The PDK used here is IHP SG13G2 with a modified .lib file: the timing, capacitance and power values were changed, while the .lef, .gds and wire RC files are unchanged. All results below are for the modified .lib, and differ from what the original PDK gives.

==> config.mk <==
export PLATFORM = ihp-sg13g2
export DESIGN_NAME = ps2_key_ctrl
export DESIGN_NICKNAME = d
export VERILOG_FILES = /design/src/rtl/ps2_key_ctrl.sv
export SDC_FILE = /design/constraint.sdc
export NUM_CORES = 1
export LEC_CHECK = 0
export BUFFER_PORTS_ARGS = -buffer_cell sg13g2_buf_2
export CAP_MARGIN = 20
export CORE_MARGIN = 20
export CORE_UTILIZATION = 31
export DETAILED_ROUTE_END_ITERATION = 8
export LIB_FILES = /design/modified/sg13g2_stdcell_typ_1p20V_25C.lib
export PLACE_DENSITY = 0.61
export RECOVER_POWER = 100
export SYNTH_ARGS = -nofsm -noshare
export SYNTH_HDL_FRONTEND = slang
export SYNTH_SLANG_ARGS = --single-unit
==> constraint.sdc <==
create_clock -name clk -period 3.25 [get_ports clk]
set_input_delay 0.4875 -clock clk [delete_from_list [all_inputs] [get_ports clk]]
set_output_delay 0.4875 -clock clk [all_outputs]
set_load 0.005 [all_outputs]
==> src/rtl/ps2_key_ctrl.sv <==
// ---------------------------------------------------------------------------
// ps2_key_ctrl
//
// Sequences the PS/2 scancode path. Bytes are popped from the PS/2 receiver
// FIFO through its ready / nextdata_n handshake. Make, break (F0) and extended
// (E0) prefixes are parsed. Accepted key presses are presented to the display
// logic.
//
// Handshake: when in IDLE with ready=1, the head byte is latched and
// nextdata_n is pulsed low for one cycle. The byte is parsed in the following
// PARSE cycle. The maximum rate is one byte every two cycles.
//
// Ports
//   clk          system clock
//   clrn         synchronous reset, active-low
//   ready        receiver FIFO non-empty
//   data[7:0]    receiver FIFO head byte
//   overflow     receiver FIFO overflow indication
//   nextdata_n   active-low pop strobe to the receiver (registered)
//   key_value    byte being parsed, presented to the scancode->ASCII ROM
//   ascii_value  combinational ROM result for key_value
//   cur_scan     scancode of the last accepted make
//   cur_ascii    ASCII of the last accepted make
//   key_down     accepted key currently held
//   key_valid    one-cycle pulse per accepted new press
//   press_cnt    count of accepted presses (wraps)
//   ovf_err      sticky overflow flag, cleared only by reset
//
// Optional feature: macro PS2_SHIFT_EN
//   When defined, scancodes 12 and 59 act as shift keys. They are tracked in
//   an internal held flag and are never reported as presses. A press made
//   while shift is held turns a lowercase ASCII result (61..7A) into uppercase.
//   When undefined, 12 and 59 are handled as ordinary keys.
// ---------------------------------------------------------------------------
module ps2_key_ctrl #(
  parameter int CNT_W = 8
) (
  input  logic             clk,
  input  logic             clrn,
  input  logic             ready,
  input  logic [7:0]       data,
  input  logic             overflow,
  output logic             nextdata_n,
  output logic [7:0]       key_value,
  input  logic [7:0]       ascii_value,
  output logic [7:0]       cur_scan,
  output logic [7:0]       cur_ascii,
  output logic             key_down,
  output logic             key_valid,
  output logic [CNT_W-1:0] press_cnt,
  output logic             ovf_err
);

  localparam logic [7:0] CODE_EXT = 8'hE0;
  localparam logic [7:0] CODE_BRK = 8'hF0;

  typedef enum logic {
    IDLE  = 1'b0,
    PARSE = 1'b1
  } state_e;

  state_e           state_q, state_d;
  logic [7:0]       byte_q, byte_d;
  logic             brk_q, brk_d;
  logic             nextdata_n_q, nextdata_n_d;
  logic [7:0]       cur_scan_q, cur_scan_d;
  logic [7:0]       cur_ascii_q, cur_ascii_d;
  logic             key_down_q, key_down_d;
  logic             key_valid_q, key_valid_d;
  logic [CNT_W-1:0] press_cnt_q, press_cnt_d;
  logic             ovf_q, ovf_d;

  logic             is_shift;
  logic [7:0]       ascii_eff;

`ifdef PS2_SHIFT_EN
  logic shift_q, shift_d;

  assign is_shift = (byte_q == 8'h12) || (byte_q == 8'h59);

  // Uppercase conversion applies only to lowercase letters.
  always_comb begin
    ascii_eff = ascii_value;
    if (shift_q && (ascii_value >= 8'h61) && (ascii_value <= 8'h7A)) begin
      ascii_eff = ascii_value - 8'h20;
    end
  end
`else
  assign is_shift  = 1'b0;
  assign ascii_eff = ascii_value;
`endif

  // Next-state and output logic.
  // NOTE: every signal written here gets a default first, so no path can
  // leave a value unassigned and infer a latch.
  always_comb begin
    state_d      = state_q;
    byte_d       = byte_q;
    brk_d        = brk_q;
    nextdata_n_d = 1'b1;
    cur_scan_d   = cur_scan_q;
    cur_ascii_d  = cur_ascii_q;
    key_down_d   = key_down_q;
    key_valid_d  = 1'b0;
    press_cnt_d  = press_cnt_q;
    ovf_d        = ovf_q | overflow;
`ifdef PS2_SHIFT_EN
    shift_d      = shift_q;
`endif

    unique case (state_q)
      IDLE: begin
        if (ready) begin
          byte_d       = data;
          nextdata_n_d = 1'b0;
          state_d      = PARSE;
        end
      end

      PARSE: begin
        state_d = IDLE;
        if (byte_q == CODE_EXT) begin
          // The extended prefix carries no information for this path.
        end else if (byte_q == CODE_BRK) begin
          brk_d = 1'b1;
        end else if (brk_q) begin
          brk_d = 1'b0;
          if (is_shift) begin
`ifdef PS2_SHIFT_EN
            shift_d = 1'b0;
`endif
          end else if (byte_q == cur_scan_q) begin
            // A release of a key other than the current one is ignored.
            key_down_d = 1'b0;
          end
        end else if (is_shift) begin
`ifdef PS2_SHIFT_EN
          shift_d = 1'b1;
`endif
        end else if (key_down_q && (byte_q == cur_scan_q)) begin
          // Typematic repeat of the held key: not a new press.
        end else begin
          cur_scan_d  = byte_q;
          cur_ascii_d = ascii_eff;
          key_down_d  = 1'b1;
          key_valid_d = 1'b1;
          press_cnt_d = press_cnt_q + CNT_W'(1);
        end
      end

      default: state_d = IDLE;
    endcase
  end

  // NOTE: state is updated with non-blocking assignments only, so every
  // register samples the values from before the edge regardless of order.
  always_ff @(posedge clk) begin
    if (!clrn) begin
      state_q      <= IDLE;
      byte_q       <= 8'h00;
      brk_q        <= 1'b0;
      nextdata_n_q <= 1'b1;
      cur_scan_q   <= 8'h00;
      cur_ascii_q  <= 8'h00;
      key_down_q   <= 1'b0;
      key_valid_q  <= 1'b0;
      press_cnt_q  <= '0;
      ovf_q        <= 1'b0;
`ifdef PS2_SHIFT_EN
      shift_q      <= 1'b0;
`endif
    end else begin
      state_q      <= state_d;
      byte_q       <= byte_d;
      brk_q        <= brk_d;
      nextdata_n_q <= nextdata_n_d;
      cur_scan_q   <= cur_scan_d;
      cur_ascii_q  <= cur_ascii_d;
      key_down_q   <= key_down_d;
      key_valid_q  <= key_valid_d;
      press_cnt_q  <= press_cnt_d;
      ovf_q        <= ovf_d;
`ifdef PS2_SHIFT_EN
      shift_q      <= shift_d;
`endif
    end
  end

  assign nextdata_n = nextdata_n_q;
  assign key_value  = byte_q;
  assign cur_scan   = cur_scan_q;
  assign cur_ascii  = cur_ascii_q;
  assign key_down   = key_down_q;
  assign key_valid  = key_valid_q;
  assign press_cnt  = press_cnt_q;
  assign ovf_err    = ovf_q;

endmodule

==> ihp-sg13g2_excerpts/config.mk <==
# Some lines of ihp-sg13g2/config.mk
# The design's config.mk overrides what is set with ?=.
export DONT_USE_CELLS += \
sg13g2_lgcp_1 \
sg13g2_sighold \
sg13g2_slgcp_1 \
sg13g2_dfrbp_2
export CORE_MARGIN ?= 17.5
export PLACE_DENSITY ?= 0.65
export MIN_ROUTING_LAYER    ?= Metal2
export MAX_ROUTING_LAYER    ?= Metal5
==> ihp-sg13g2_excerpts/tech.lef <==
# Some lines of ihp-sg13g2/lef/sg13g2_tech.lef
LAYER Metal2
  TYPE ROUTING ;
  DIRECTION VERTICAL ;
  PITCH 0.48 ;
  WIDTH 0.20 ;
END Metal2
LAYER Metal3
  TYPE ROUTING ;
  DIRECTION HORIZONTAL ;
  PITCH 0.42 ;
  WIDTH 0.20 ;
END Metal3
LAYER Metal4
  TYPE ROUTING ;
  DIRECTION VERTICAL ;
  PITCH 0.48 ;
  WIDTH 0.20 ;
END Metal4
LAYER Metal5
  TYPE ROUTING ;
  DIRECTION HORIZONTAL ;
  PITCH 0.42 ;
  WIDTH 0.20 ;
END Metal5
# Some lines of ihp-sg13g2/lef/sg13g2_stdcell.lef
SITE CoreSite
  CLASS CORE ;
  SIZE 0.48 BY 3.78 ;
END CoreSite
==> ihp-sg13g2_excerpts/setRC.tcl <==
# Some lines of ihp-sg13g2/setRC.tcl
# Resistance in kohm and capacitance in pF, per um of wire. Final timing uses extracted values instead.
set_layer_rc -layer Metal2 -resistance 2.53519E-03 -capacitance 1.69121E-04
set_layer_rc -layer Metal3 -resistance 1.54329E-03 -capacitance 1.82832E-04
set_layer_rc -layer Metal4 -resistance 6.31424E-04 -capacitance 1.66454E-04
set_layer_rc -layer Metal5 -resistance 6.84051E-04 -capacitance 8.57431E-05
set_wire_rc -signal -resistance 2.07259E-03 -capacitance 1.73072E-04
set_wire_rc -clock -resistance 2.48603E-03 -capacitance 1.44812E-04
==> ihp-sg13g2_excerpts/modified/cells.lib <==
/* Modified .lib (not the original IHP SG13G2 values) */
/* An excerpt, not the whole library; the values are the modified ones that the flow read. It holds,
   for a selection of cell families, the type with the most instances after synthesis (run 1). Some
   cells of the worst setup path after synthesis (run 1) are included. Delay tables are given for
   some arcs of that path, cut to the rows and columns near its slews and loads. The other tables
   are samples, cut to their first index points. Everything else is left out. */
/* /design/modified/sg13g2_stdcell_typ_1p20V_25C.lib (modified) */
library (sg13g2_stdcell_typ_1p20V_25C) {
  delay_model : table_lookup;
  capacitive_load_unit (1,pf);
  leakage_power_unit : "1pW";
  time_unit : "1ns";
  voltage_unit : "1V";
  input_threshold_pct_fall : 50;
  input_threshold_pct_rise : 50;
  nom_voltage : 1.2;
  output_threshold_pct_fall : 50;
  output_threshold_pct_rise : 50;
  slew_lower_threshold_pct_fall : 20;
  slew_lower_threshold_pct_rise : 20;
  slew_upper_threshold_pct_fall : 80;
  slew_upper_threshold_pct_rise : 80;
  power_lut_template (POWER_7x7ds1) {
    variable_1 : input_transition_time;
    variable_2 : total_output_net_capacitance;
  }
  lu_table_template (TIMING_DELAY_7x7ds1) {
    variable_1 : input_net_transition;
    variable_2 : total_output_net_capacitance;
  }
  power_lut_template (passive_POWER_7x1ds1) {
    variable_1 : input_transition_time;
  }
  cell (sg13g2_a21oi_1) {
    area : 9.072;
    cell_leakage_power : 91.5816;
    pin (Y) {
      direction : "output";
      function : "!((A1*A2)+B1)";
      max_capacitance : 0.3;
      timing () {
        related_pin : "A1";
        timing_sense : negative_unate;
        timing_type : combinational;
        cell_rise (TIMING_DELAY_7x7ds1) {
          index_1 ("0.0186, 0.0966, 0.174");
          index_2 ("0.001, 0.0234");
          values ( \
            "0.0450338, 0.171555", \
            "0.0697419, 0.202716", \
            "0.0832671, 0.228914" \
          );
        }
      }
    }
    pin (A1) {
      direction : "input";
      capacitance : 0.00346601;
    }
    pin (A2) {
      direction : "input";
      capacitance : 0.00350691;
    }
    pin (B1) {
      direction : "input";
      capacitance : 0.00331003;
    }
  }
  cell (sg13g2_and2_1) {
    area : 9.072;
    cell_leakage_power : 92.1987;
    pin (X) {
      direction : "output";
      function : "(A*B)";
      max_capacitance : 0.3;
      timing () {
        related_pin : "A";
        timing_sense : positive_unate;
        timing_type : combinational;
        cell_rise (TIMING_DELAY_7x7ds1) {
          index_1 ("0.0186, 0.0966");
          index_2 ("0.001, 0.0234");
          values ( \
            "0.0444193, 0.0905049", \
            "0.0659864, 0.112724" \
          );
        }
      }
      internal_power () {
        related_pin : "B";
        rise_power (POWER_7x7ds1) {
          index_1 ("0.0186, 0.0966");
          index_2 ("0.001, 0.0234");
          values ( \
            "0.00572132, 0.006016", \
            "0.00554082, 0.0058046" \
          );
        }
      }
    }
    pin (A) {
      direction : "input";
      capacitance : 0.00366129;
    }
    pin (B) {
      direction : "input";
      capacitance : 0.00365201;
    }
  }
  cell (sg13g2_buf_1) {
    area : 7.2576;
    cell_leakage_power : 100.388;
    pin (X) {
      direction : "output";
      function : "A";
      max_capacitance : 0.3;
      timing () {
        related_pin : "A";
        timing_sense : positive_unate;
        timing_type : combinational;
        cell_rise (TIMING_DELAY_7x7ds1) {
          index_1 ("0.0186, 0.0966, 0.174");
          index_2 ("0.001, 0.0234");
          values ( \
            "0.053677, 0.12454", \
            "0.0896122, 0.161166", \
            "0.112091, 0.184441" \
          );
        }
        cell_fall (TIMING_DELAY_7x7ds1) {
          index_1 ("0.0186, 0.0966, 0.174");
          index_2 ("0.0234, 0.039");
          values ( \
            "0.116522, 0.154196", \
            "0.153507, 0.191252", \
            "0.176541, 0.214404" \
          );
        }
      }
    }
    pin (A) {
      direction : "input";
      capacitance : 0.00239919;
    }
  }
  cell (sg13g2_dfrbpq_1) {
    area : 48.9888;
    cell_leakage_power : 326.73;
    pin (Q) {
      direction : "output";
      function : "IQ";
      max_capacitance : 0.3;
      timing () {
        related_pin : "CLK";
        timing_sense : non_unate;
        timing_type : rising_edge;
        cell_rise (TIMING_DELAY_7x7ds1) {
          index_1 ("0.0186, 0.0966, 0.174");
          index_2 ("0.001, 0.0234, 0.039");
          values ( \
            "0.115671, 0.163951, 0.196005", \
            "0.143473, 0.192179, 0.224319", \
            "0.162468, 0.211085, 0.243217" \
          );
        }
      }
    }
    pin (CLK) {
      direction : "input";
      capacitance : 0.00401604;
      internal_power () {
        rise_power (passive_POWER_7x1ds1) {
          index_1 ("0.0186, 0.0966");
          values ( \
            "0.0115991, 0.0111935" \
          );
        }
      }
    }
    pin (D) {
      direction : "input";
      capacitance : 0.00205845;
    }
    pin (RESET_B) {
      direction : "input";
      capacitance : 0.00737566;
    }
    ff (IQ,IQN) {
      clear : "RESET_B'";
      clocked_on : "CLK";
      next_state : "D";
    }
  }
  cell (sg13g2_inv_1) {
    area : 5.4432;
    cell_leakage_power : 35.2818;
    pin (Y) {
      direction : "output";
      function : "!(A)";
      max_capacitance : 0.3;
      timing () {
        related_pin : "A";
        timing_sense : negative_unate;
        timing_type : combinational;
        cell_fall (TIMING_DELAY_7x7ds1) {
          index_1 ("0.0186, 0.0966, 0.174, 0.3294");
          index_2 ("0.001, 0.0234");
          values ( \
            "0.012328, 0.0447319", \
            "0.0246042, 0.073067", \
            "0.0312522, 0.0941749", \
            "0.0396602, 0.125761" \
          );
        }
      }
    }
    pin (A) {
      direction : "input";
      capacitance : 0.00398576;
    }
  }
  cell (sg13g2_mux2_1) {
    area : 18.144;
    cell_leakage_power : 206.925;
    pin (X) {
      direction : "output";
      function : "(!S*A0)+(S*A1)";
      max_capacitance : 0.3;
      timing () {
        related_pin : "A0";
        timing_sense : positive_unate;
        timing_type : combinational;
        cell_rise (TIMING_DELAY_7x7ds1) {
          index_1 ("0.0186, 0.0966");
          index_2 ("0.001, 0.0234");
          values ( \
            "0.0575442, 0.108982", \
            "0.0834113, 0.135091" \
          );
        }
      }
      internal_power () {
        related_pin : "S";
        rise_power (POWER_7x7ds1) {
          index_1 ("0.0186, 0.0966, 0.174");
          index_2 ("0.001, 0.0234");
          values ( \
            "0.0106198, 0.0110651", \
            "0.010513, 0.0109357", \
            "0.0104764, 0.0108163" \
          );
        }
      }
    }
    pin (A0) {
      direction : "input";
      capacitance : 0.00397619;
    }
    pin (A1) {
      direction : "input";
      capacitance : 0.00412499;
    }
    pin (S) {
      direction : "input";
      capacitance : 0.00722194;
    }
  }
  cell (sg13g2_nand2b_1) {
    area : 9.072;
    cell_leakage_power : 79.7432;
    pin (Y) {
      direction : "output";
      function : "!(!A_N*B)";
      max_capacitance : 0.3;
      timing () {
        related_pin : "A_N";
        timing_sense : positive_unate;
        timing_type : combinational;
        cell_rise (TIMING_DELAY_7x7ds1) {
          index_1 ("0.0186, 0.0966");
          index_2 ("0.001, 0.0234");
          values ( \
            "0.0364629, 0.0822941", \
            "0.0598088, 0.106039" \
          );
        }
      }
    }
    pin (A_N) {
      direction : "input";
      capacitance : 0.00316147;
    }
    pin (B) {
      direction : "input";
      capacitance : 0.00426577;
    }
  }
  cell (sg13g2_nor2_1) {
    area : 7.2576;
    cell_leakage_power : 45.6079;
    pin (Y) {
      direction : "output";
      function : "!(A+B)";
      max_capacitance : 0.3;
    }
    pin (A) {
      direction : "input";
      capacitance : 0.00380085;
    }
    pin (B) {
      direction : "input";
      capacitance : 0.00364882;
    }
  }
  cell (sg13g2_nor3_1) {
    area : 9.072;
    pin (Y) {
      direction : "output";
      function : "!(A+B+C)";
      max_capacitance : 0.3;
      timing () {
        related_pin : "A";
        timing_sense : negative_unate;
        timing_type : combinational;
        cell_rise (TIMING_DELAY_7x7ds1) {
          index_1 ("0.0966, 0.174, 0.3294");
          index_2 ("0.001, 0.0234");
          values ( \
            "0.109504, 0.324193", \
            "0.126122, 0.347411", \
            "0.148333, 0.389501" \
          );
        }
      }
    }
    pin (A) {
      direction : "input";
      capacitance : 0.00376372;
    }
    pin (B) {
      direction : "input";
      capacitance : 0.00377783;
    }
    pin (C) {
      direction : "input";
      capacitance : 0.00362345;
    }
  }
  cell (sg13g2_o21ai_1) {
    area : 9.072;
    cell_leakage_power : 59.5208;
    pin (Y) {
      direction : "output";
      function : "!((A1+A2)*B1)";
      max_capacitance : 0.3;
      timing () {
        related_pin : "A1";
        timing_sense : negative_unate;
        timing_type : combinational;
        cell_rise (TIMING_DELAY_7x7ds1) {
          index_1 ("0.0186, 0.0966");
          index_2 ("0.001, 0.0234");
          values ( \
            "0.0427786, 0.143121", \
            "0.0610229, 0.16386" \
          );
        }
      }
    }
    pin (A1) {
      direction : "input";
      capacitance : 0.00441673;
    }
    pin (A2) {
      direction : "input";
      capacitance : 0.00437619;
    }
    pin (B1) {
      direction : "input";
      capacitance : 0.00420462;
    }
  }
  cell (sg13g2_or2_1) {
    area : 9.072;
    cell_leakage_power : 67.788;
    pin (X) {
      direction : "output";
      function : "(A+B)";
      max_capacitance : 0.3;
      timing () {
        related_pin : "A";
        timing_sense : positive_unate;
        timing_type : combinational;
        cell_rise (TIMING_DELAY_7x7ds1) {
          index_1 ("0.0186, 0.0966");
          index_2 ("0.001, 0.0234");
          values ( \
            "0.062567, 0.135799", \
            "0.103819, 0.177631" \
          );
        }
      }
    }
    pin (A) {
      direction : "input";
      capacitance : 0.00323406;
    }
    pin (B) {
      direction : "input";
      capacitance : 0.00300923;
    }
  }
  cell (sg13g2_tiehi) {
    area : 7.2576;
    cell_leakage_power : 43.5496;
    pin (L_HI) {
      direction : "output";
      function : "1";
    }
  }
  cell (sg13g2_xor2_1) {
    area : 14.5152;
    cell_leakage_power : 153.398;
    pin (X) {
      direction : "output";
      function : "(A^B)";
      max_capacitance : 0.3;
      timing () {
        related_pin : "A";
        timing_sense : non_unate;
        timing_type : combinational;
        cell_rise (TIMING_DELAY_7x7ds1) {
          index_1 ("0.0186, 0.0966, 0.174");
          index_2 ("0.001, 0.0234, 0.039");
          values ( \
            "0.0657733, 0.213547, 0.314757", \
            "0.0978204, 0.250619, 0.352158", \
            "0.117432, 0.281826, 0.384215" \
          );
        }
      }
    }
    pin (A) {
      direction : "input";
      capacitance : 0.00649216;
    }
    pin (B) {
      direction : "input";
      capacitance : 0.00580324;
    }
  }
}
# results with the modified .lib
======== After elaboration in Yosys (flattened, before gate mapping) ========
Cells that the tools add are included.
operators by class
  add/subtract/negate cells ............... 1
  multiply operators ...................... 0
  div/mod/pow operators ................... 0
  order comparisons ....................... 0
  equality and inequality tests ........... 5
  shift operators ......................... 0
  multiplexer cells ....................... 8
  bitwise logic cells ..................... 7
  reduce and logical (&&, ||, !) cells .... 7
operator list
  operator                                        number
  == test 8 bit (second input constant)           2
  AND reduction 5 bit                             2
  adder 8 x 1 -> 8 bit (second input constant)    1
  == test 8 bit                                   1
  2-to-1 mux 1 bit                                7
  inverter 1 bit                                  6
  OR reduction 5 bit                              1
  AND reduction 2 bit                             2
  != test 2 x 1 -> 1 bit (second input constant)  1
  != test 2 bit (second input constant)           1
  one-hot mux 1 bit (2 select lines)              1
  OR reduction 2 bit                              1
  logical AND 1 bit                               1
  bitwise OR 1 bit                                1
word-level totals
  register bits ........................... 38
  bits in latches ......................... 0
  RAM bits ................................ 0
  ROM bits ................................ 0
  input port bits ......................... 20
  output and inout port bits .............. 36
  logic and storage cells ................. 38
  memories ................................ 0

======== Longest topological paths before layout ========
Gate-level depths: netlist (run 1).
  depth after elaboration ................. 4
  gate-level depth with buffers ........... 7
  mapped depth without buffers ............ 5

======== Worst setup path before layout (run 1) ========
No wires, ideal clock.
  path kind ............................... input to register
  start ................................... input clrn
  end ..................................... register brk_q
  library setup time ...................... 0.100 ns
  arrival ................................. 1.095 ns
  required time ........................... 3.150 ns
  path slack .............................. 2.056 ns
  stages .................................. 5
  buffers on the path ..................... 3
  cells stage by stage .................... buf_1 -> inv_1 -> buf_1 -> buf_1 -> nor3_1
RTL lines
  element               RTL line  RTL
  from (decl)           39        input logic clrn,
  to (signal assigned)  175       brk_q <= brk_d;
  to (decl)             64        logic brk_q, brk_d;
No word-level cell between the ends.

======== Final worst setup path (run 1) ========
  start ................................... register byte_q[7], in the netlist key_value[7]
  end ..................................... register cur_scan_q[6], in the netlist cur_scan[6]
between the ends
  longest elaborated chain between the ends .. 4
  elaborated cells between the ends (all ways) .. 8
  those cells by class .................... eq/ne: 3; bitwise: 3; reduce/logical: 2
RTL lines
  element                          RTL line  RTL
  from (decl)                      63        logic [7:0] byte_q, byte_d;
  from (signal assigned)           174       byte_q <= byte_d;
  == test 8 bit                    140       end else if (key_down_q && (byte_q == cur_scan_q)) begin
  logical AND 1 bit                140
  inverter 1 bit (no line)         --
  AND reduction 5 bit (no line) *  --
  to (signal assigned)             177       cur_scan_q <= cur_scan_d;
  to (decl)                        66        logic [7:0] cur_scan_q, cur_scan_d;
Every way passes the cells marked *; elsewhere a longest branch is shown, timed or not.
A chain may end at the register's enable or synchronous reset.

======== The excerpt's cells in the synthesized netlist (run 1) ========
cells by type
  cell              number  area (um^2)
  dfrbpq_1          38      1861.6
  and2_1            37      335.7
  mux2_1            20      362.9
  nand2b_1          14      127.0
  a21oi_1           10      90.7
  xor2_1            8       116.1
  buf_1             8       58.1
  nor2_1            8       58.1
  inv_1             8       43.5
  nor3_1            7       63.5
  o21ai_1           4       36.3
  or2_1             2       18.1
  tiehi             1       7.3
  other types (12)  41      460.8
  total             206     3639.6

======== Worst setup path after synthesis (run 1), arc by arc ========
No wires, ideal clock.
start of the path
  path kind ............................... input to register
  input arrival ........................... 0.4875 ns
arcs
  cell    timing arc  edges         slew at the input (ns)  load capacitance (pF)  cell delay (ns)  arrival at the output (ns)
  buf_1   A -> X      rise -> rise  0.0000                  0.0225                 0.1131           0.6006
  inv_1   A -> Y      rise -> fall  0.1081                  0.0062                 0.0372           0.6378
  buf_1   A -> X      fall -> fall  0.0259                  0.0351                 0.1482           0.7860
  buf_1   A -> X      fall -> fall  0.1238                  0.0329                 0.1846           0.9705
  nor3_1  A -> Y      fall -> rise  0.1176                  0.0020                 0.1241           1.0946
at the end point
  arrival ................................. 1.0946 ns
  required time ........................... 3.1502 ns
  path slack .............................. 2.0556 ns

# results with the modified .lib
==> run summary, run 1 <==
Status - complete, no violations
Die Span X - 148 µm
Critical setup path kind - flop to flop
Dpl cell area - 4370 µm²
Metal2 wire length - 3860 µm
Detailed Routing Iterations Pass 1 - 4
Synth warnings - 1
CP Capture Type - flop
Core Rows - 27
# IOs - 56
Root Buffer - buf_4
CP max stage delay - 380 ps
Total gr overflow - 0
Postcts setup bufs - 0
Total CTS buffers - 9
GRT Total Usage - 0.0472
Vias in the first global route - 1734
R2R Setup Slk - 1690 ps
# setup viols final - 0
HPWL after detailed placement - 5790 µm
Net total in the final layout - 331
DIE AREA - 22000 µm²
Area Overhead vs Synth - 22.2%
PwrDens - 230 nW/µm²
Detailed-route via count - 1559
H-tree levels - 3
Final non-filler cell total - 311
Latest clock arrival within the worst-skew pair - 260 ps
Critical-path cell list - nor2b_1 -> nand4_1 -> nand3_1 -> nor2b_1 -> buf_1 -> mux2_1
# clock sinks - 38
Critical Path Start Type - flop
Metal4 routed WL - 34 µm
Synth Area per Inst - 17.7 µm²
Final min period - 1560 ps
Hold_buf cts - 0
Post-cts sizing count - 0
Crit. Startpoint - key_value[7]
RePlAce Congestion - 0.529
Unrepaired setup endpoints after global routing - false
Routed vias/inst - 5.01
WP buf/inv - 1
Max-fanout violation count - 0
Core ar. - 11000 µm²
Syn Std Cell Area - 3640 µm²
Part of the Yosys area used for sequential elements - 0.511
Slew margin rel. - 0.846
Most used cell, CP - nor2b_1
DR top layer - Metal4
Layout Skew - 3.18 ps
Tap cells - 0
DRC viols - 0
Path depth of the worst reg2reg path - 6
MaxCap Viol Count - 0
Delay-heaviest family, CP - simple AND/OR/NAND/NOR gates
Post-route antenna net violation count - 0
Largest net degree at the start of global routing - 9
Final std cell area, no fill - 4450 µm²
Filler Cell Count - 725
Fmax - 639 MHz
Critical Path AT - 1740 ps
CTS tree - built
Maximum buffer depth of the clock tree - 2
Worst hold slack - 238 ps
Global-route wire length before repair - 11200 µm
Slew Limit Fails - 0
Setup TNS Final - 0 ps
Peak VDD IR - 0.00191 V
Pleak - 316 nW
Slowest stage cell, crit path - nor2b_1
Starting Density - 0.330
Dpl cells - 300
Hold Crit Class - flop to flop
Final Hold Viols - 0
Share of cells above drive strength 1 - 0.0965
Die H - 148 µm
Synth Instances - 206
Drt first-iter violations - 67
I/O Buffers - 55
Worst-path maximum fanout - 8
Ant diodes - 0
WL/cell - 22.9 µm
CTS clk-pin slew, worst paths - 50 ps
Post-Route WL - 7120 µm
WL Metal3 - 3230 µm
Number of synthesized register bits - 38
Worst-Margin Slew - 386 ps
Setup slack after layout - 1690 ps
Worst r2r dst - cur_scan[6]
Levels on crit path - 6
Critical path destination - cur_scan[6]
Initial antenna violation count - 0
CP required - 3430 ps
Pre-CTS WS - 1620 ps
Final period util - 0.481
R2r startpoint - key_value[7]
Netlist cell types - 25
==> worst reg2reg max path: cells and delay by family, from the launching register on <==
family | cells | stage delay [ps]
simple gates | 4 | 770
mux | 1 | 170
flops | 1 | 170
buf+inv | 1 | 370
==> sequential cells by signal, indices dropped and copies added, names as in the netlist <==
| name | cells |
|---|---|
| nextdata_n | 1 |
| key_down | 1 |
| key_value | 8 |
| brk_q | 1 |
| cur_scan | 8 |
| press_cnt | 8 |
| ovf_err | 1 |
| key_valid | 1 |
| state_q | 1 |
| cur_ascii | 8 |
==> cell usage in the layout (no fill, tap or decap), types with 6 or more instances in the layout <==
master and n:
nor3_1 7, nand2b_1 14, nand2_1 12, nor2_1 8
mux2_1 20, buf_2 18, buf_4 11, dfrbpq_1 38
tiehi 38, nand4_1 9, and2_1 37, buf_1 50
nand3_1 6, inv_1 8, a21oi_1 10, xor2_1 8
==> layout make-up <==
type | count | area [µm²] | area share
clock buffer | 11 | 160 | 0.0359
inverter | 8 | 43.5 | 0.00979
multi-input combinational | 148 | 1580 | 0.355
sequential | 38 | 1860 | 0.419
tie | 38 | 276 | 0.0620
timing repair buffer | 68 | 526 | 0.118
==> per-stage QoR <==
stage          utilization  power [mW]
6_report             0.403        1.02
5_1_grt              0.403        1.06
4_1_cts              0.411        1.04
3_5_place_dp         0.396       0.800
3_3_place_gp         0.396       0.799
2_1_floorplan            -       0.770
==> cells in the mapped netlist (all sizes together) <==
cell	n	area, µm²
tiehi	1	7.26
inv	8	43.5
nor2b	4	36.3
buf	11	136
dfrbpq	38	1860
nor4	3	54.4
nand4	9	98.0
nand2	12	87.1
o21ai	4	36.3
and4	2	29.0
a22oi	1	10.8
nor3	7	63.5
nand3	6	54.4
a21oi	10	90.7
and2	37	336
nand2b	14	127
nor2	8	58.1
mux2	20	363
xor2	8	116
or2	2	18.1
nand3b	1	12.7
==> power breakdown <==
group | internal (mW) | switching [mW] | total [mW]
clock network | 0.105 | 0.132 | 0.237
registers | 0.685 | 0.0147 | 0.700
logic | 0.0373 | 0.0475 | 0.0848
==> metal layers <==
metal	vias up	global-route usage
Metal1	891	-
Metal2	658	0.116
Metal3	10	0.0774
Metal4	0	0
Metal5	-	0
==> logic make-up after synthesis <==
logic type      count (synthesis)  share of synthesized area
compound gates                 15                     0.0379
xor+xnor                        8                     0.0319
buf+inv                        19                     0.0494
flops                          38                      0.511
mux                            20                     0.0997
other cells                     1                    0.00199
simple gates                  105                      0.268
==> worst min-delay path by stage <==
stage            start      end  slack, ps  depth (start not counted)
2_1_floorplan  ovf_err  ovf_err        220                          2
3_3_place_gp   ovf_err  ovf_err        230                          2
3_5_place_dp   ovf_err  ovf_err        230                          2
4_1_cts        ovf_err  ovf_err        240                          2
5_1_grt        ovf_err  ovf_err        260                          2
6_report       ovf_err  ovf_err        240                          2
Power figures use the tool's default switching activity.
==> run 2: changes to the inputs <==
--- a/config.mk
+++ b/config.mk
@@ -11,7 +11,7 @@
 export CORE_UTILIZATION = 31
 export DETAILED_ROUTE_END_ITERATION = 8
 export LIB_FILES = /design/modified/sg13g2_stdcell_typ_1p20V_25C.lib
-export PLACE_DENSITY = 0.61
+export PLACE_DENSITY = 0.63
 export RECOVER_POWER = 100
 export SYNTH_ARGS = -nofsm -noshare
 export SYNTH_HDL_FRONTEND = slang
==> constraint.sdc (replaced) <==
create_clock -name clk -period 1.3 [get_ports clk]
set_input_delay 0.195 -clock clk [delete_from_list [all_inputs] [get_ports clk]]
set_output_delay 0.195 -clock clk [all_outputs]
set_load 0.005 [all_outputs]
# results with the modified .lib
==> run 2 against run 1 <==
  * Non-clock buffer count grew 6
  * Die area stayed put
  * Critical path type unchanged
  * Worst hold slack lost 150 ps
  * Largest power group unchanged
  * Sequential power rose to 2.5 times the previous value
  * Design area up 1.3%
  * Largest cell class unchanged
  * Final cell count grew 1.9%
  * Via count rose by 2.1%
  * Global-route usage down 0.097 points
==> run summary, run 2 (synthesized netlist as in run 1, its figures left out) <==
Worst hold slack - 92.3 ps (-146 ps)
Routed vias/inst - 5.02 (+0.18%)
DRC viols - 0 (unchanged)
Worst-Margin Slew - 367 ps (-19.1 ps)
Core ar. - 11000 µm² (unchanged)
Pleak - 313 nW (-0.88%)
RePlAce Congestion - 0.509 (-3.7%)
Setup TNS Final - 0 ps (unchanged)
Layout Skew - 5.74 ps (+2.56 ps)
Net total in the final layout - 337 (+1.8%)
Critical setup path kind - flop to flop
Filler Cell Count - 729 (+0.55%)
Die H - 148 µm (unchanged)
CP required - 1480 ps (-1950 ps)
Latest clock arrival within the worst-skew pair - 260 ps (about the same)
# IOs - 56 (unchanged)
Peak VDD IR - 0.00312 V (+63%)
Starting Density - 0.330 (unchanged)
Slew margin rel. - 0.854 (+0.00762)
Largest net degree at the start of global routing - 9 (unchanged)
# clock sinks - 38 (unchanged)
WL Metal3 - 3380 µm (+4.8%)
Slew Limit Fails - 0 (unchanged)
Detailed Routing Iterations Pass 1 - 4 (unchanged)
Core Rows - 27 (unchanged)
Status - complete, no violations
MaxCap Viol Count - 0 (unchanged)
Final period util - 0.911 (+0.430)
Unrepaired setup endpoints after global routing - false
GRT Total Usage - 0.0463 (-0.000966)
Maximum buffer depth of the clock tree - 2 (unchanged)
Initial antenna violation count - 0 (unchanged)
H-tree levels - 3 (unchanged)
Most frequent cells in the layout - buf_1, dfrbpq_1, tiehi
Ant diodes - 0 (unchanged)
I/O Buffers - 55 (unchanged)
Die Span X - 148 µm (unchanged)
WL/cell - 22.1 µm (-3.6%)
Post-route antenna net violation count - 0 (unchanged)
Post-Route WL - 7000 µm (-1.7%)
Area Overhead vs Synth - 23.8%
Critical Path AT - 1360 ps (-380 ps)
R2R Setup Slk - 120 ps (-1570 ps)
Root Buffer - buf_4
Postcts setup bufs - 0 (unchanged)
Hold_buf cts - 0 (unchanged)
Worst-path maximum fanout - 7 (-1)
PwrDens - 568 nW/µm² (+150%)
Metal2 wire length - 3550 µm (-8.0%)
DIE AREA - 22000 µm² (unchanged)
Total gr overflow - 0 (unchanged)
Post-cts sizing count - 0 (unchanged)
Total CTS buffers - 9 (unchanged)
Total power - 2.56 mW (+150%)
Critical Path Start Type - flop
Final Hold Viols - 0 (unchanged)
Metal4 routed WL - 46 µm (+35%)
Fmax - 844 MHz (+32%)
Detailed-route via count - 1592 (+2.1%)
CTS clk-pin slew, worst paths - 50 ps (about the same)
Drt first-iter violations - 40 (-40%)
Tap cells - 0 (unchanged)
CP Capture Type - flop
Commonest non-fill, non-tap cell in the layout - buf_1
Hold Crit Class - input pin to flop
Max-fanout violation count - 0 (unchanged)
Global-route wire length before repair - 11000 µm (-2.0%)
Share of cells above drive strength 1 - 0.104 (+0.00764)
HPWL after detailed placement - 5650 µm (-2.5%)
# setup viols final - 0 (unchanged)
CTS tree - built
Final min period - 1180 ps (-380 ps)
Vias in the first global route - 1720 (-0.81%)
==> run 2: per-stage QoR <==
stage | instances | cell area [µm²] | worst slack, ps | util
floorplan | 243 | 3910 | 224 | -
global placement | 306 | 4410 | 124 | 0.400
detailed placement | 306 | 4410 | 127 | 0.400
CTS | 317 | 4570 | 116 | 0.415
global route | 317 | 4510 | 21.0 | 0.409
finish | 317 | 4510 | 115 | 0.409
==> run 2: final cells by class <==
cell class / count / area (µm²) / share of cell area
Clock buffer: 11 / 160 / 0.0354
Timing Repair Buffer: 74 / 573 / 0.127
Inverter: 8 / 43.5 / 0.00967
Multi-Input combinational cell: 148 / 1590 / 0.353
Tie cell: 38 / 276 / 0.0612
Sequential cell: 38 / 1860 / 0.413
==> run 2: power by group <==
group	switching [mW]	internal [mW]	total (mW)
sequential	0.0342	1.71	1.75
clock	0.331	0.263	0.594
combinational	0.123	0.0967	0.219
==> run 2: critical path, cell delays in order (launching register included) <==
cell	delay, ps
dfrbpq_1	170
xor2_1	150
nor4_2	200
nand3_1	100
buf_1	170
buf_2	150
and4_1	70
mux2_1	90
==> run 2: final timing paths <==
path / startpoint / end / cells after the start
min: overflow / ovf_err / 3
min reg2reg: ovf_err / ovf_err / 2
max reg2reg: key_value[1] / press_cnt[7] / 7
max: key_value[1] / press_cnt[7] / 7
==> run 2: routing by layer <==
layer / GRT usage / vias to the layer above / part of all wire
Metal5: 0 / - / 0.0027
Metal3: 0.0801 / 15 / 0.48
Metal2: 0.108 / 672 / 0.51
Metal4: 0 / 4 / 0.0066
Metal1: - / 901 / -
==> run 3: changes to the inputs <==
--- a/config.mk
+++ b/config.mk
@@ -7,12 +7,14 @@
 export LEC_CHECK = 0
 export BUFFER_PORTS_ARGS = -buffer_cell sg13g2_buf_2
 export CAP_MARGIN = 20
+export CORE_ASPECT_RATIO = 0.7
 export CORE_MARGIN = 20
 export CORE_UTILIZATION = 31
 export DETAILED_ROUTE_END_ITERATION = 8
 export LIB_FILES = /design/modified/sg13g2_stdcell_typ_1p20V_25C.lib
 export PLACE_DENSITY = 0.63
 export RECOVER_POWER = 100
+export REMOVE_ABC_BUFFERS = 1
 export SYNTH_ARGS = -nofsm -noshare
 export SYNTH_HDL_FRONTEND = slang
 export SYNTH_SLANG_ARGS = --single-unit
# results with the modified .lib
==> run 3 against run 2 <==
  * Combinational power grew 2%
  * Largest power group unchanged
  * Maximum frequency fell by 2.0%
  * Via count rose by 1.1%
  * Highest routed layer is now Metal4
  * Power is 0.55% higher
==> run summary, run 3 (synthesized netlist as in run 1, its figures left out) <==
Status - complete, no violations
# clock sinks - 38 (unchanged)
Net Sw Frac - 0.194 (+0.00396)
Unrepaired setup endpoints after global routing - false
Filler Cell Count - 727 (-0.27%)
Core Rows - 23 (-15%)
RePlAce Congestion - 0.511 (+0.39%)
# IOs - 56 (unchanged)
PwrDens - 571 nW/µm² (+0.47%)
HPWL after detailed placement - 5890 µm (+4.3%)
Postcts setup bufs - 0 (unchanged)
Worst-path maximum fanout - 7 (unchanged)
Post-Route WL - 7370 µm (+5.3%)
CP max stage delay - 220 ps (+20 ps)
WL/cell - 23.3 µm (+5.6%)
DRC viols - 0 (unchanged)
Latest clock arrival within the worst-skew pair - 260 ps (about the same)
Total gr overflow - 0 (unchanged)
H-tree levels - 3 (unchanged)
Critical setup path kind - flop to flop
Clock Power Share - 0.234 (+0.002)
GRT Total Usage - 0.0481 (+0.00188)
CTS tree - built
Detailed Routing Iterations Pass 1 - 4 (unchanged)
Post-cts sizing count - 0 (unchanged)
CP required - 1480 ps (about the same)
DIE AREA - 22100 µm² (+0.63%)
Routed vias/inst - 5.09 (+1.4%)
Slew Limit Fails - 0 (unchanged)
Peak VDD IR - 0.00335 V (+7.4%)
Vias in the first global route - 1794 (+4.3%)
Final Hold Viols - 0 (unchanged)
Area Overhead vs Synth - 23.9% (about the same)
Die Span X - 170 µm (+14%)
Pre-CTS WS - 112 ps (-15.5 ps)
Final period util - 0.930 (+0.0190)
Hold Crit Class - input pin to flop
Final Util - 0.402 (-0.00707)
CTS clk-pin slew, worst paths - 50 ps (about the same)
Critical-path cell list - xor2_1 -> nor4_2 -> nand3_1 -> nor2b_1 -> buf_4 -> buf_2 -> mux2_1
I/O Buffers - 55 (unchanged)
CP Capture Type - flop
Largest net degree at the start of global routing - 9 (unchanged)
Net total in the final layout - 336 (-0.30%)
Starting Density - 0.324 (-0.00598)
Total CTS buffers - 9 (unchanged)
Net Switching - 0.500 mW (+2.6%)
Reg power frac - 0.679 (-0.003)
Layout Skew - 5.27 ps (-0.467 ps)
Internal power - 2.07 mW (about the same)
Share of cells above drive strength 1 - 0.114 (+0.00982)
Commonest non-fill, non-tap cell in the layout - buf_1
Initial antenna violation count - 0 (unchanged)
Pleak - 324 nW (+3.4%)
Tap cells - 0 (unchanged)
Maximum buffer depth of the clock tree - 2 (unchanged)
Ant diodes - 0 (unchanged)
Metal2 wire length - 3620 µm (+1.8%)
# setup viols final - 0 (unchanged)
Comb pwr share - 0.087 (about the same)
Detailed-route via count - 1609 (+1.1%)
Most frequent cells in the layout - buf_1, dfrbpq_1, tiehi
Critical Path AT - 1380 ps (+20 ps)
Slew margin rel. - 0.849 (-0.00427)
Die H - 131 µm (-12%)
Global-route wire length before repair - 11700 µm (+6.1%)
Critical Path Start Type - flop
WL Metal3 - 3690 µm (+9.1%)
Final min period - 1210 ps (+24.7 ps)
Core ar. - 11200 µm² (+1.8%)
Metal4 routed WL - 64 µm (+39%)
Hold_buf cts - 0 (unchanged)
Post-route antenna net violation count - 0 (unchanged)
Worst-Margin Slew - 378 ps (+10.7 ps)
Root Buffer - buf_4
MaxCap Viol Count - 0 (unchanged)
Fmax - 827 MHz (-2.0%)
Worst hold slack - 85.9 ps (-6.42 ps)
Setup slack after layout - 90.6 ps (-24.7 ps)
Max-fanout violation count - 0 (unchanged)
Dpl cell area - 4440 µm² (+0.49%)
Drt first-iter violations - 59 (+48%)
Final std cell area, no fill - 4510 µm² (about the same)
Slowest stage cell, crit path - nor4_2
[run 3: per-stage QoR]
step / setup TNS, ps / std cells / total power, mW
finish: 0 / 316 / 2.57
CTS: 0 / 316 / 2.61
global route: 0 / 316 / 2.67
floorplan: -8290 / 232 / 1.90
global placement: 0 / 305 / 2.01
detailed placement: 0 / 305 / 2.01
[run 3: worst max-delay path, delay by kind of cell (launching register included)]
kind          cells  cell delay [ps]
simple gates      3              440
flops             1              170
mux               1              120
buf+inv           2              260
xor+xnor          1              140
[run 3: layout make-up]
cell class	instances	area, µm²	area share
tie	38	276	0.0612
multi-input combinational	148	1590	0.353
timing repair buffer	73	577	0.128
sequential	38	1860	0.413
inverter	8	43.5	0.00966
clock buffer	11	160	0.0354
[run 3: power by group through the flow]
stage / combinational [mW] / sequential (mW) / clock [mW]
floorplan: 0.138 / 1.77 / 0
global placement: 0.236 / 1.77 / 0
detailed placement: 0.239 / 1.77 / 0
CTS: 0.239 / 1.75 / 0.625
global route: 0.250 / 1.75 / 0.669
finish: 0.224 / 1.75 / 0.602
[run 3: worst paths after layout]
kind	to	depth (start not counted)	slack (ps)	start
max	cur_ascii[1]	7	90	key_value[4]
min	key_value[5]	3	90	data[5]
min reg2reg	ovf_err	2	250	ovf_err
max reg2reg	cur_ascii[1]	7	90	key_value[4]
[run 3: per-layer routing]
metal | global-route usage | part of all wire | vias up
Metal1 | - | - | 904
Metal5 | 0 | 0 | -
Metal3 | 0.0860 | 0.50 | 12
Metal2 | 0.109 | 0.49 | 693
Metal4 | 0 | 0.0087 | 0
